### config.mk
export PLATFORM = asap7
export DESIGN_NAME = vga_sync_gen
export DESIGN_NICKNAME = d
export VERILOG_FILES = /design/src/rtl/vga_pkg.sv /design/src/rtl/vga_mod_counter.sv /design/src/rtl/vga_sync_gen.sv
export SDC_FILE = /design/constraint.sdc
export NUM_CORES = 1
export LEC_CHECK = 0
export BUFFER_PORTS_ARGS = -buffer_cell BUFx2_ASAP7_75t_R
export CAP_MARGIN = 20
export CORE_UTILIZATION = 48
export CORNER = WC
export CTS_BUF_LIST = BUFx4_ASAP7_75t_R BUFx8_ASAP7_75t_R BUFx16f_ASAP7_75t_R
export DETAILED_ROUTE_END_ITERATION = 8
export GPL_TIMING_DRIVEN = 0
export PLACE_DENSITY = 0.7
export SLEW_MARGIN = 20
export SYNTH_ARGS = -nofsm -noshare
export SYNTH_HDL_FRONTEND = slang
export SYNTH_HIERARCHICAL = 1
export SYNTH_MINIMUM_KEEP_SIZE = 0
export SYNTH_SLANG_ARGS = --single-unit
### constraint.sdc
# times in ps, capacitances in fF
create_clock -name clk -period 650 [get_ports clk]
set_input_delay 97.5 -clock clk [delete_from_list [all_inputs] [get_ports clk]]
set_output_delay 97.5 -clock clk [all_outputs]
set_load 1 [all_outputs]
### src/rtl/vga_pkg.sv
// vga_pkg: coordinate type and default 640x480@60 raster timing
package vga_pkg;

    typedef logic [9:0] coord_t;

    localparam int DEF_H_DISPLAY = 640;
    localparam int DEF_H_FRONT   = 16;
    localparam int DEF_H_SYNC    = 96;
    localparam int DEF_H_BACK    = 48;
    localparam int DEF_V_DISPLAY = 480;
    localparam int DEF_V_FRONT   = 10;
    localparam int DEF_V_SYNC    = 2;
    localparam int DEF_V_BACK    = 33;

    localparam int H_TOTAL      = DEF_H_DISPLAY + DEF_H_FRONT + DEF_H_SYNC + DEF_H_BACK;
    localparam int V_TOTAL      = DEF_V_DISPLAY + DEF_V_FRONT + DEF_V_SYNC + DEF_V_BACK;
    localparam int H_SYNC_START = DEF_H_DISPLAY + DEF_H_FRONT;
    localparam int H_SYNC_END   = H_SYNC_START + DEF_H_SYNC;
    localparam int V_SYNC_START = DEF_V_DISPLAY + DEF_V_FRONT;
    localparam int V_SYNC_END   = V_SYNC_START + DEF_V_SYNC;

endpackage

### src/rtl/vga_mod_counter.sv
// vga_mod_counter: mod-N counter with enable, sync reset and registered wrap flag
module vga_mod_counter
    import vga_pkg::*;
#(
    parameter int N = 800
) (
    input  logic   clk,
    input  logic   rst,
    input  logic   en,
    output coord_t count,
    output coord_t count_next,
    output logic   wrap
);

    localparam coord_t LAST = coord_t'(N - 1);

    coord_t count_d, count_q;
    logic   wrap_d, wrap_q;

    // next count, and whether that value is the terminal one
    always_comb begin
        count_d = en ? (wrap_q ? '0 : count_q + 10'd1) : count_q;
        wrap_d  = count_d == LAST;
    end

    // count and wrap-flag registers
    always_ff @(posedge clk) begin
        if (rst) begin
            count_q <= '0;
            wrap_q  <= LAST == '0;
        end else begin
            count_q <= count_d;
            wrap_q  <= wrap_d;
        end
    end

    assign count      = count_q;
    assign count_next = count_d;
    assign wrap       = wrap_q;

endmodule

### src/rtl/vga_sync_gen.sv
// vga_sync_gen: VGA raster timing; VGA_TICK_DIV_EN selects the divide-by-2 pixel tick
module vga_sync_gen
    import vga_pkg::*;
#(
    parameter int H_DISPLAY = DEF_H_DISPLAY,
    parameter int H_FRONT   = DEF_H_FRONT,
    parameter int H_SYNC    = DEF_H_SYNC,
    parameter int H_BACK    = DEF_H_BACK,
    parameter int V_DISPLAY = DEF_V_DISPLAY,
    parameter int V_FRONT   = DEF_V_FRONT,
    parameter int V_SYNC    = DEF_V_SYNC,
    parameter int V_BACK    = DEF_V_BACK
) (
    input  logic       clk,
    input  logic       rst,
    output logic       pixel_tick,
    output logic [9:0] pixel_x,
    output logic [9:0] pixel_y,
    output logic       hsync,
    output logic       vsync,
    output logic       video_on,
    output logic       vblank_start
);

    localparam int     H_TOT  = H_DISPLAY + H_FRONT + H_SYNC + H_BACK;
    localparam int     V_TOT  = V_DISPLAY + V_FRONT + V_SYNC + V_BACK;
    localparam coord_t H_VIS  = coord_t'(H_DISPLAY);
    localparam coord_t V_VIS  = coord_t'(V_DISPLAY);
    localparam coord_t HS_BEG = coord_t'(H_DISPLAY + H_FRONT);
    localparam coord_t HS_END = coord_t'(H_DISPLAY + H_FRONT + H_SYNC);
    localparam coord_t VS_BEG = coord_t'(V_DISPLAY + V_FRONT);
    localparam coord_t VS_END = coord_t'(V_DISPLAY + V_FRONT + V_SYNC);

    logic   tick, h_wrap, v_wrap_unused;
    coord_t h_cnt, h_next, v_cnt, v_next;
    logic   hsync_d, hsync_q, vsync_d, vsync_q;
    logic   video_on_d, video_on_q, vblank_start_d, vblank_start_q;

`ifdef VGA_TICK_DIV_EN
    logic phase_d, phase_q;

    // divide-by-2 phase: tick low in the first cycle after reset, then alternating
    always_ff @(posedge clk) begin
        phase_q <= rst ? 1'b0 : phase_d;
    end

    assign phase_d = ~phase_q;
    assign tick    = phase_q;
`else
    assign tick = 1'b1;
`endif

    vga_mod_counter #(.N(H_TOT)) u_h (
        .clk        (clk),
        .rst        (rst),
        .en         (tick),
        .count      (h_cnt),
        .count_next (h_next),
        .wrap       (h_wrap)
    );

    vga_mod_counter #(.N(V_TOT)) u_v (
        .clk        (clk),
        .rst        (rst),
        .en         (tick & h_wrap),
        .count      (v_cnt),
        .count_next (v_next),
        .wrap       (v_wrap_unused)
    );

    // decode from next-state counts so flags change on the same edge as the counters
    always_comb begin
        hsync_d        = !(h_next >= HS_BEG && h_next < HS_END);
        vsync_d        = !(v_next >= VS_BEG && v_next < VS_END);
        video_on_d     = h_next < H_VIS && v_next < V_VIS;
        vblank_start_d = tick && h_wrap && v_next == V_VIS;
    end

    // registered sync and flag outputs
    always_ff @(posedge clk) begin
        if (rst) begin
            hsync_q        <= 1'b1;
            vsync_q        <= 1'b1;
            video_on_q     <= 1'b0;
            vblank_start_q <= 1'b0;
        end else begin
            hsync_q        <= hsync_d;
            vsync_q        <= vsync_d;
            video_on_q     <= video_on_d;
            vblank_start_q <= vblank_start_d;
        end
    end

    assign pixel_tick   = tick;
    assign pixel_x      = h_cnt;
    assign pixel_y      = v_cnt;
    assign hsync        = hsync_q;
    assign vsync        = vsync_q;
    assign video_on     = video_on_q;
    assign vblank_start = vblank_start_q;

endmodule

* Word level (Yosys, flattened, before mapping)
Index checks and enable logic that the tools add are counted.
Storage, ports and cells: bits in registers 26, bits of input ports 2, output and inout port bits 25, logic and storage cells 28
Cells by class: add/sub/neg operators 2, order comparisons 6, equal/unequal tests 3, muxes and demuxes 3, reduce and logical (&&, ||, !) cells 6
Operator list (count):
- 2-to-1 mux 10 bit | 3
- adder 10 x 1 -> 10 bit (second input constant) | 2
- == test 10 bit (second input constant) | 2
- less-than comparator 10 bit (second input constant) | 2
- less-than comparator 10 x 9 -> 1 bit (second input constant) | 2
- == test 10 x 9 -> 1 bit (second input constant) | 1
- >= comparator 10 bit (second input constant) | 1
- >= comparator 10 x 9 -> 1 bit (second input constant) | 1
- logical AND 1 bit | 4
- zero test 1 bit | 2

* Logic depth before layout (Yosys ltp)
Gate-level depths: netlist (run 1).
word-level depth 6, gate-level depth with buffers 10, depth with buffers taken out 8

* By module
Netlist (run 1), hierarchy kept.
Modules (own cells, without submodules):
- vga_mod_counter at u_v | times used 1, cells each 91, area an instance 11.285 µm², seq. area each 3.208 µm²
- vga_mod_counter at u_h | times used 1, cells each 83, area an instance 9.725 µm², seq. area each 3.208 µm²
- vga_sync_gen | times used 1, cells each 30, area an instance 3.164 µm², seq. area each 1.166 µm²

* Worst setup path before layout (run 1)
No wires, ideal clock.
path kind register to register, start point register u_h.count_q[0] (netlist: u_h/count[0]), end point register video_on_q (netlist: video_on), setup time 28.7 ps, data arrival time 492.2 ps, data required time 621.3 ps, path slack 129.2 ps, stages on the path, launching flop included 10, path buffers 1, clock period less this slack 520.8 ps, path through DFFHQNx1 > BUFx6f > OR3x1 > OR4x2 > OR5x1 > XNOR2x1 > AND2x2 > OA21x2 > OR4x1 > INVx1
Between the ends: cells in the longest elaborated chain, start to end 4
Ends and longest elaborated chain:
- from (decl) | line vga_mod_counter.sv:17 | coord_t count_d, count_q;
- from (signal assigned) | line vga_mod_counter.sv:32 | count_q <= count_d;
- adder 10 x 1 -> 10 bit | line vga_mod_counter.sv:22 | count_d = en ? (wrap_q ? '0 : count_q + 10'd1) : count_q;
- 2-to-1 mux 10 bit | line vga_mod_counter.sv:22
- net h_next[9] | line vga_sync_gen.sv:35 | coord_t h_cnt, h_next, v_cnt, v_next;
- less-than comparator 10 bit | line vga_sync_gen.sv:75 | video_on_d = h_next < H_VIS && v_next < V_VIS;
- logical AND 1 bit | line vga_sync_gen.sv:75
- to (signal assigned) | line vga_sync_gen.sv:89 | video_on_q <= video_on_d;
- to (decl) | line vga_sync_gen.sv:37 | logic video_on_d, video_on_q, vblank_start_d, vblank_start_q;
The timed path passes the listed nets, and every way through them passes these cells. A chain may end at the register's enable or synchronous reset.

* Worst setup path in the final report (run 1)
start point register u_h.wrap_q (netlist: u_h/wrap), end point register video_on_q (netlist: video_on)
Between the ends: cells in the longest elaborated chain, start to end 3, elaborated cells on any way between the ends 5, classes of those cells order compare (2); mux (2); reduce/logical (1)
Ends and longest elaborated chain:
- from (decl) | line vga_mod_counter.sv:18 | logic wrap_d, wrap_q;
- from (signal assigned) | line vga_mod_counter.sv:33 | wrap_q <= wrap_d;
- 2-to-1 mux 10 bit | line vga_mod_counter.sv:22
- net v_next[8] | line vga_sync_gen.sv:35
- less-than comparator 10 x 9 -> 1 bit | line vga_sync_gen.sv:75
- logical AND 1 bit | line vga_sync_gen.sv:75
The timed path passes the listed nets, and every way through them passes these cells.

==> impl_metrics.tcl, run 1 <==
set metrics [dict create \
    worst-path-buf-inv 5 \
    first_pass_iters 3 \
    internal_power_uw 46.9 \
    syn_inst 203 \
    critPathSlowestCell "DFFHQNx1" \
    slew-limit-headroom 0.641 \
    wl_per_cell_um 1.49 \
    clock_sinks 26 \
    dieArea_sq_um 82.5 \
    start_kind "flop" \
    fmax_ghz 1.84 \
    vias 1707 \
    drc 0 \
    ioPinCount 27 \
    core_sq_um 47.4 \
    avgViaCountPerCell 6.03 \
    comb_power_share 0.085 \
    design_area_sq_um 27.8 \
    hold_class "input port to flop" \
    initial_core_util 0.508 \
    seqPwrFrac 0.615 \
    final_core_util 0.586 \
    detail-route-antenna-nets 0 \
    yosys_warnings 34 \
    hold_violations 0 \
    max_slew.worst_pin.slew_ps 115 \
    layout_setup_ws_ps 107 \
    layout_common_cells "39 x INVx1, 28 x BUFx2, 26 x DFFHQNx1" \
    path_delay_family "buffers and inverters" \
    cts_buffers 3 \
    critical-path-max-stage-delay_ps 109 \
    clkPwrFrac 0.299 \
    crit_chain "INVx1 > BUFx3 > BUFx3 > AND5x1 > XNOR2x2 > NAND2x1 > INVx1 > AND4x2 > OR4x1 > INVx1" \
    synth_area_sq_um 24.1 \
    cts_setup_buffers 0 \
    dp_hpwl_um 329 \
    syn2layout_area_growth_pct 15.4 \
    grt.overflow.total 0 \
    grt_pass1_wl_um 681 \
    row_count 25 \
    p_switching_uw 15.0 \
    report.final.slew_viol_count 0 \
    cts_tree "built" \
    ir_drop_mv 1.01 \
    path_class "flop to flop" \
    post-route-period-util 0.835 \
    p_leak_uw 0.398 \
    antenna_cells 0 \
    root_buffer "BUFx4" \
    ctsHoldBuffers 0 \
    crit_path_end_kind "flop" \
    place_congestion 0.525 \
    powerDensity_nw_per_um2 2240 \
    rsz0062_at_grt "false" \
    syn-mean-instance-area_sq_um 0.119 \
    nNetsFinal 236 \
    setup_viol 0 \
    drt-total-wl_um 421 \
    netSwitchingFraction 0.241 \
    worstPathMaxFanout 10 \
    cts_buffer_depth 2 \
    die_h_um 9.08 \
    cpMostUsedCell "INVx1" \
    place_area_sq_um 27.4 \
    drv_cap 0 \
    outcome "completed" \
    path_clk_slew_ps 43 \
    htree_levels 1 \
    first_iter_violations 10 \
    setup_tns_ps 0 \
    grt_pass1_vias 1588 \
    cts_resized 0 \
    place_ws_ps 111 \
    period_minus_slack_ps 543 \
    grt_max_degree 16 \
    required_ps 710 \
    crit_arrival_ps 603 \
    fin_skew_ps 4.46 \
    grt_util_all_layers 0.0660 \
    clkLatencyLatePin_ps 79 \
    final_common_cell "INVx1" \
    port_buffers 25 \
    drive_gt1_frac 0.361 \
    die_x_um 9.08 \
]
[worst paths after layout]
kind	from	to	slack [ps]	cells after the start
min	rst	u_h/count[6]	58	2
min reg2reg	u_h/count[9]	u_h/count[9]	118	3
max	u_h/wrap	video_on	107	10
max reg2reg	u_h/wrap	video_on	107	10
[cell type report]
type                            count  area [sq um]
Inverter                           44          2.07
Tie cell                            2        0.0875
Sequential cell                    26          7.58
Buffer                             10          1.01
Multi-Input combinational cell    122          13.4
Clock buffer                        3         0.306
Timing Repair Buffer               25          1.82
Fill cell                         293          19.6
Tap cell                           50          1.46
Clock inverter                      1        0.0729
[registers in the layout, indices dropped and copies added (netlist names)]
signal	count
u_h/wrap	1
u_v/count	10
u_v/wrap	1
vblank_start	1
u_h/count	10
vsync	1
video_on	1
hsync	1
[power groups by stage]
stage / clock [uW] / combinational (uW) / sequential, uW
2_1_floorplan: 0 / 3.99 / 39.9
3_3_place_gp: 0 / 5.25 / 40.0
3_5_place_dp: 0 / 5.27 / 40.0
4_1_cts: 18.9 / 5.27 / 38.3
5_1_grt: 19.8 / 5.61 / 38.4
6_report: 18.7 / 5.31 / 38.4
[routing by layer]
| layer | GRT usage | up-vias | routed length, um |
|---|---|---|---|
| M3 | 0.136 | 67 | 212 |
| M5 | 0.0141 | 0 | 10 |
| M4 | 0.0264 | 14 | 29 |
| M7 | 0 | - | 0 |
| M1 | - | 733 | - |
| M6 | 0 | 0 | 0 |
| M2 | 0.142 | 893 | 169 |
[metrics by stage]
step,hold slack [ps],total power [uW],std cells
2_1_floorplan,92.8,43.9,204
3_3_place_gp,118,45.2,279
3_5_place_dp,118,45.2,279
4_1_cts,58.1,62.6,283
5_1_grt,57.7,63.8,283
6_report,58.2,62.3,283
(Power assumes the default switching activity.)
==> inputs of run 2 (changes only) <==
--- a/config.mk
+++ b/config.mk
@@ -12,7 +12,7 @@
 export CTS_BUF_LIST = BUFx4_ASAP7_75t_R BUFx8_ASAP7_75t_R BUFx16f_ASAP7_75t_R
 export DETAILED_ROUTE_END_ITERATION = 8
 export GPL_TIMING_DRIVEN = 0
-export PLACE_DENSITY = 0.7
+export PLACE_DENSITY = 0.73
 export SLEW_MARGIN = 20
 export SYNTH_ARGS = -nofsm -noshare
 export SYNTH_HDL_FRONTEND = slang
==> constraint.sdc (replaced) <==
# times in ps, capacitances in fF
create_clock -name clk -period 440 [get_ports clk]
set_input_delay 66 -clock clk [delete_from_list [all_inputs] [get_ports clk]]
set_output_delay 66 -clock clk [all_outputs]
set_load 1 [all_outputs]
==> run 2 against run 1 <==
Net effect: the run now ends with setup timing unresolved; critical path depth shrank 2; flip-flop and latch count is the same; register-to-register slack lost 150 ps; wire length grew 8.1%; setup slack lost 150 ps; power grew 46%.
==> impl_metrics.tcl, run 2 (synthesis gave the netlist of run 1 again) <==
set metrics [dict create \
    ir_drop_mv 1.07 \
    core_sq_um 47.4 \
    drc 0 \
    holdPathStages 2 \
    required_ps 500 \
    detail-route-antenna-nets 0 \
    min_to "u_h/count[6]" \
    rsz0062_at_grt "true" \
    setup_tns_ps -105 \
    p_leak_uw 0.453 \
    grt_max_degree 14 \
    crit_arrival_ps 543 \
    slew-limit-headroom 0.651 \
    regToRegEndpoint "video_on" \
    max_slew.worst_pin.slew_ps 112 \
    hp-start "rst" \
    place_ws_ps -96.2 \
    crit_chain "OR3x1 > OR4x2 > OR5x1 > XNOR2x1 > AND2x2 > OA21x2 > OR4x1 > INVx1" \
    critical-path-max-stage-delay_ps 101 \
    grt_pass1_wl_um 721 \
    dieArea_sq_um 82.5 \
    grt_util_all_layers 0.0692 \
    antenna_cells 0 \
    drv_cap 0 \
    dp_hpwl_um 327 \
    avgViaCountPerCell 6.13 \
    root_buffer "BUFx4" \
    powerDensity_nw_per_um2 3050 \
    worst-path-buf-inv 1 \
    ioPinCount 27 \
    path_class "flop to flop" \
    holdWs_ps 28.2 \
    cts_buffer_depth 2 \
    fin_skew_ps 4.45 \
    layout_common_cells "46 x BUFx2, 37 x INVx1, 26 x DFFHQNx1" \
    report.final.slew_viol_count 0 \
    nNetsFinal 259 \
    crit_start "u_h/count[2]" \
    r2r_setup_slack_ps -44 \
    final_common_cell "BUFx2" \
    htree_levels 1 \
    clkLatencyLatePin_ps 77 \
    r2r-start "u_h/count[2]" \
    initial_core_util 0.508 \
    final_core_util 0.629 \
    grt_pass1_vias 1702 \
    vias 1869 \
    fmax_ghz 2.07 \
    hold_violations 0 \
    post-route-period-util 1.10 \
    hold_class "input port to flop" \
    cts_buffers 3 \
    place_congestion 0.518 \
    wl_per_cell_um 1.49 \
    path_clk_slew_ps 40 \
    first_iter_violations 22 \
    cp_num_cells 8 \
    worstPathMaxFanout 4 \
    violations "setup timing" \
    drt-total-wl_um 455 \
    path_delay_family "simple AND/OR/NAND/NOR gates" \
    first_pass_iters 4 \
    critPathSlowestCell "DFFHQNx1" \
    grt.overflow.total 0 \
    crit_path_end_kind "flop" \
    cts_tree "built" \
    start_kind "flop" \
    die_x_um 9.08 \
    row_count 25 \
    r2r_cells 8 \
    die_h_um 9.08 \
    drive_gt1_frac 0.431 \
    clock_sinks 26 \
    setup_viol 4 \
    syn2layout_area_growth_pct 23.8 \
    layout_setup_ws_ps -43.9 \
    outcome "finished, violations left" \
    period_minus_slack_ps 484 \
    port_buffers 25 \
]
## run 2: cell type report
cell class / instances / area (sq um)
plain buffers: 8 / 0.831
clock buffers: 3 / 0.306
fillers: 257 / 17.6
inverters: 44 / 2.11
multi-input cells: 122 / 13.6
flip-flops and latches: 26 / 7.58
well taps: 50 / 1.46
tie cells: 2 / 0.0875
repair buffers: 50 / 3.86
## run 2: repair_timing
item,4_1_cts,5_1_grt
setup endpoints to repair,6,6
gates resized for setup,2,12
setup buffers,15,10
pin swaps,9,17
hold buffers,0,0
## run 2: worst max-delay path by stage
stage / end / slack, ps
6_report: video_on / -44
5_1_grt: video_on / -53
4_1_cts: video_on / -61
3_5_place_dp: video_on / -96
3_3_place_gp: video_on / -95
2_1_floorplan: video_on / -76
## run 2: through the flow
| step | instance area [sq um] | instances | power (uW) |
|---|---|---|---|
| global placement | 27.4 | 279 | 66.5 |
| finish | 29.8 | 305 | 91.0 |
| floorplan | 24.1 | 204 | 64.7 |
| global route | 29.8 | 305 | 93.1 |
| detailed placement | 27.4 | 279 | 66.6 |
| CTS | 28.8 | 296 | 90.5 |
## run 2: power breakdown
| part | leakage [uW] | total (uW) | switching [uW] | internal, uW |
|---|---|---|---|---|
| sequential | 0.0681 | 56.2 | 0.531 | 55.6 |
| clock | 0.00495 | 25.4 | 15.7 | 9.73 |
| combinational | 0.380 | 9.41 | 4.92 | 4.10 |
## run 2: per-layer routing
metal | vias up | global-route usage | wire [um]
M1 | 779 | - | -
M2 | 974 | 0.162 | 189
M3 | 97 | 0.131 | 206
M4 | 19 | 0.0186 | 40
M5 | 0 | 0.0254 | 19
M6 | 0 | 0 | 0
M7 | - | 0 | 0
==> inputs of run 3 (changes only) <==
--- a/config.mk
+++ b/config.mk
@@ -7,15 +7,15 @@
 export LEC_CHECK = 0
 export BUFFER_PORTS_ARGS = -buffer_cell BUFx2_ASAP7_75t_R
 export CAP_MARGIN = 20
-export CORE_UTILIZATION = 48
+export CELL_PAD_IN_SITES_DETAIL_PLACEMENT = 0
+export CELL_PAD_IN_SITES_GLOBAL_PLACEMENT = 1
+export CORE_UTILIZATION = 39
 export CORNER = WC
 export CTS_BUF_LIST = BUFx4_ASAP7_75t_R BUFx8_ASAP7_75t_R BUFx16f_ASAP7_75t_R
 export DETAILED_ROUTE_END_ITERATION = 8
 export GPL_TIMING_DRIVEN = 0
-export PLACE_DENSITY = 0.73
+export PLACE_DENSITY_LB_ADDON = 0.1
 export SLEW_MARGIN = 20
 export SYNTH_ARGS = -nofsm -noshare
 export SYNTH_HDL_FRONTEND = slang
-export SYNTH_HIERARCHICAL = 1
-export SYNTH_MINIMUM_KEEP_SIZE = 0
 export SYNTH_SLANG_ARGS = --single-unit
==> run 3 against run 2 <==
Net effect: the flow now finishes without violations; sequential power up 0.7%; via count down 23%; largest cell class unchanged; flip-flop and latch count unchanged; global-route usage down 1.3 points; die area unchanged; core utilization down 12 points; register-to-register slack better by 62 ps; critical path depth down 3; count of clock-buffer cells in the layout unchanged; synthesized cell count down 20%; worst hold slack worse by 14 ps.
==> impl_metrics.tcl, run 3 <==
set metrics [dict create \
    root_buffer "BUFx4" \
    post-route-period-util 0.959 \
    yosysMostFrequentCell "INVx1" \
    fin_skew_ps 3.95 \
    synth.area.top_cells "DFFHQNx1 39%, AND3x1 7.2%, INVx1 6.5%" \
    clock_sinks 26 \
    synth_nets 165 \
    synth_commonest_cells "29 x INVx1, 26 x DFFHQNx1, 16 x AND3x1, 13 x NAND2x1" \
    drt-total-wl_um 365 \
    cts_buffer_depth 2 \
    cts_buffers 3 \
    first_iter_violations 12 \
    crit_path_end_kind "flop" \
    r2r_setup_slack_ps 18 \
    final_common_cell "BUFx2" \
    path_clk_slew_ps 39 \
    layout_common_cells "41 x BUFx2, 29 x INVx1, 26 x DFFHQNx1" \
    max_slew.worst_pin.slew_ps 98.0 \
    r2r-start "u_v.count[2]" \
    syn2layout_area_growth_pct 22.6 \
    grt_util_all_layers 0.0565 \
    worstPathMaxFanout 5 \
    vias 1431 \
    hold_class "input port to flop" \
    slew-limit-headroom 0.694 \
    min_to "u_v.count[8]" \
    dp.cells 238 \
    drv_cap 0 \
    critPathSlowestCell "DFFHQNx1" \
    stdcell_count 252 \
    netlist.area_leader.share 0.387 \
    core_sq_um 47.4 \
    ir_drop_mv 0.972 \
    place_congestion 0.497 \
    powerDensity_nw_per_um2 3730 \
    r2r_cells 5 \
    drive_gt1_frac 0.356 \
    crit_arrival_ps 497 \
    grt_pass1_vias 1392 \
    grt_max_degree 14 \
    layout_setup_ws_ps 18.1 \
    die_h_um 9.08 \
    row_count 25 \
    setup_viol 0 \
    period_minus_slack_ps 422 \
    critical-path-max-stage-delay_ps 107 \
    clkLatencyLatePin_ps 77 \
    cts_tree "built" \
    hold_violations 0 \
    antenna_cells 0 \
    fmax_ghz 2.37 \
    rsz0062_at_grt "false" \
    first_pass_iters 2 \
    place_ws_ps -15.1 \
    holdPathStages 2 \
    m3_length_um 169 \
    yosys_warnings 1 \
    required_ps 515 \
    synthFlopType "DFFHQNx1" \
    regToRegEndpoint "vsync" \
    drc 0 \
    wl_per_cell_um 1.45 \
    dieArea_sq_um 82.5 \
    nNetsFinal 206 \
    setup_tns_ps 0 \
    cpMostUsedCell "OR5x1" \
    wirelength_m2_um 155 \
    wl_m4_um 28 \
    ys_seq_elements 26 \
    grt.overflow.total 0 \
    initial_core_util 0.413 \
    grt_pass1_wl_um 593 \
    syn_inst 163 \
    port_buffers 25 \
    avgViaCountPerCell 5.68 \
    die_x_um 9.08 \
    outcome "completed" \
    start_kind "flop" \
    dp_hpwl_um 276 \
    path_class "flop to flop" \
    report.final.slew_viol_count 0 \
    crit_chain "OR5x1 > OR3x1 > XNOR2x1 > AND2x2 > OR5x1" \
    ioPinCount 27 \
    synth_top_area_cell "DFFHQNx1" \
    ys_async_sr_fraction 0 \
    hp-start "rst" \
    p_leak_uw 0.333 \
    detail-route-antenna-nets 0 \
    htree_levels 1 \
    ys_types 26 \
    syn-mean-instance-area_sq_um 0.120 \
    synth_area_sq_um 19.6 \
    ys_seq_area_frac 0.387 \
]
run 3: cell families (layout without fill, tap and decap cells):
kind of cell,after synthesis,in the layout,synth area share
and+or+nand+nor,79,79,0.379
AOI/OAI and AO/OA,12,12,0.0663
xor gates and xnor gates,8,8,0.0663
DFF,26,26,0.387
buffers and inverters,37,76,0.0984
other,1,1,0.00224
run 3: where the power goes:
group	leakage, uW	internal (uW)	total [uW]	switching, uW
Sequential	0.0684	55.7	56.6	0.874
Combinational	0.260	3.55	7.09	3.29
Clock	0.00495	9.74	25.6	15.9
Total	0.333	69.0	89.4	20.1
run 3: how the worst max path moves through the flow:
stage	depth (start not counted)	startpoint	end	slack, ps
after floorplan	6	u_v.count[1]	vblank_start	7
after global placement	6	u_v.count[1]	vblank_start	-13
after detailed placement	6	u_v.count[1]	vblank_start	-15
after CTS	7	u_v.count[0]	vblank_start	2
after global routing	7	u_v.wrap	vsync	6
final	5	u_v.count[2]	vsync	18
run 3: cell type report:
cell class,count,area [sq um]
Tie cell,1,0.0437
Multi-Input combinational cell,99,10.0
Fill cell,265,23.4
Tap cell,50,1.46
Timing Repair Buffer,37,2.71
Buffer,7,0.598
Sequential cell,26,7.58
Clock buffer,3,0.306
Inverter,29,1.27
run 3: metal layers:
| layer | global-route usage | part of all wire | vias up |
|---|---|---|---|
| M7 | 0 | 0 | - |
| M6 | 0 | 0 | 0 |
| M5 | 0.0200 | 0.030 | 0 |
| M4 | 0.0217 | 0.077 | 16 |
| M3 | 0.109 | 0.46 | 59 |
| M2 | 0.124 | 0.42 | 743 |
| M1 | - | - | 613 |
run 3: repair_timing:
| item | 4_1_cts | 5_1_grt |
|---|---|---|
| setup buffers | 4 | 8 |
| gates resized for setup | 0 | 1 |
| pin swaps | 3 | 4 |
| endpoints found under the setup margin | 4 | 4 |
| hold buffers | 0 | 0 |
run 3: metrics by stage:
step	util	hold slack, ps	power, uW	area [sq um]
2_1_floorplan	-	60.8	63.4	19.6
3_3_place_gp	0.482	105	65.3	22.8
3_5_place_dp	0.482	105	65.4	22.8
4_1_cts	0.495	16.0	89.5	23.4
5_1_grt	0.506	15.1	91.3	24.0
6_report	0.506	14.6	89.4	24.0
run 3: worst max-delay path: cells and delay by family (launching register included):
kind	cells	cell delay, ps
simple gates	4	266
flops	1	107
xor+xnor	1	47
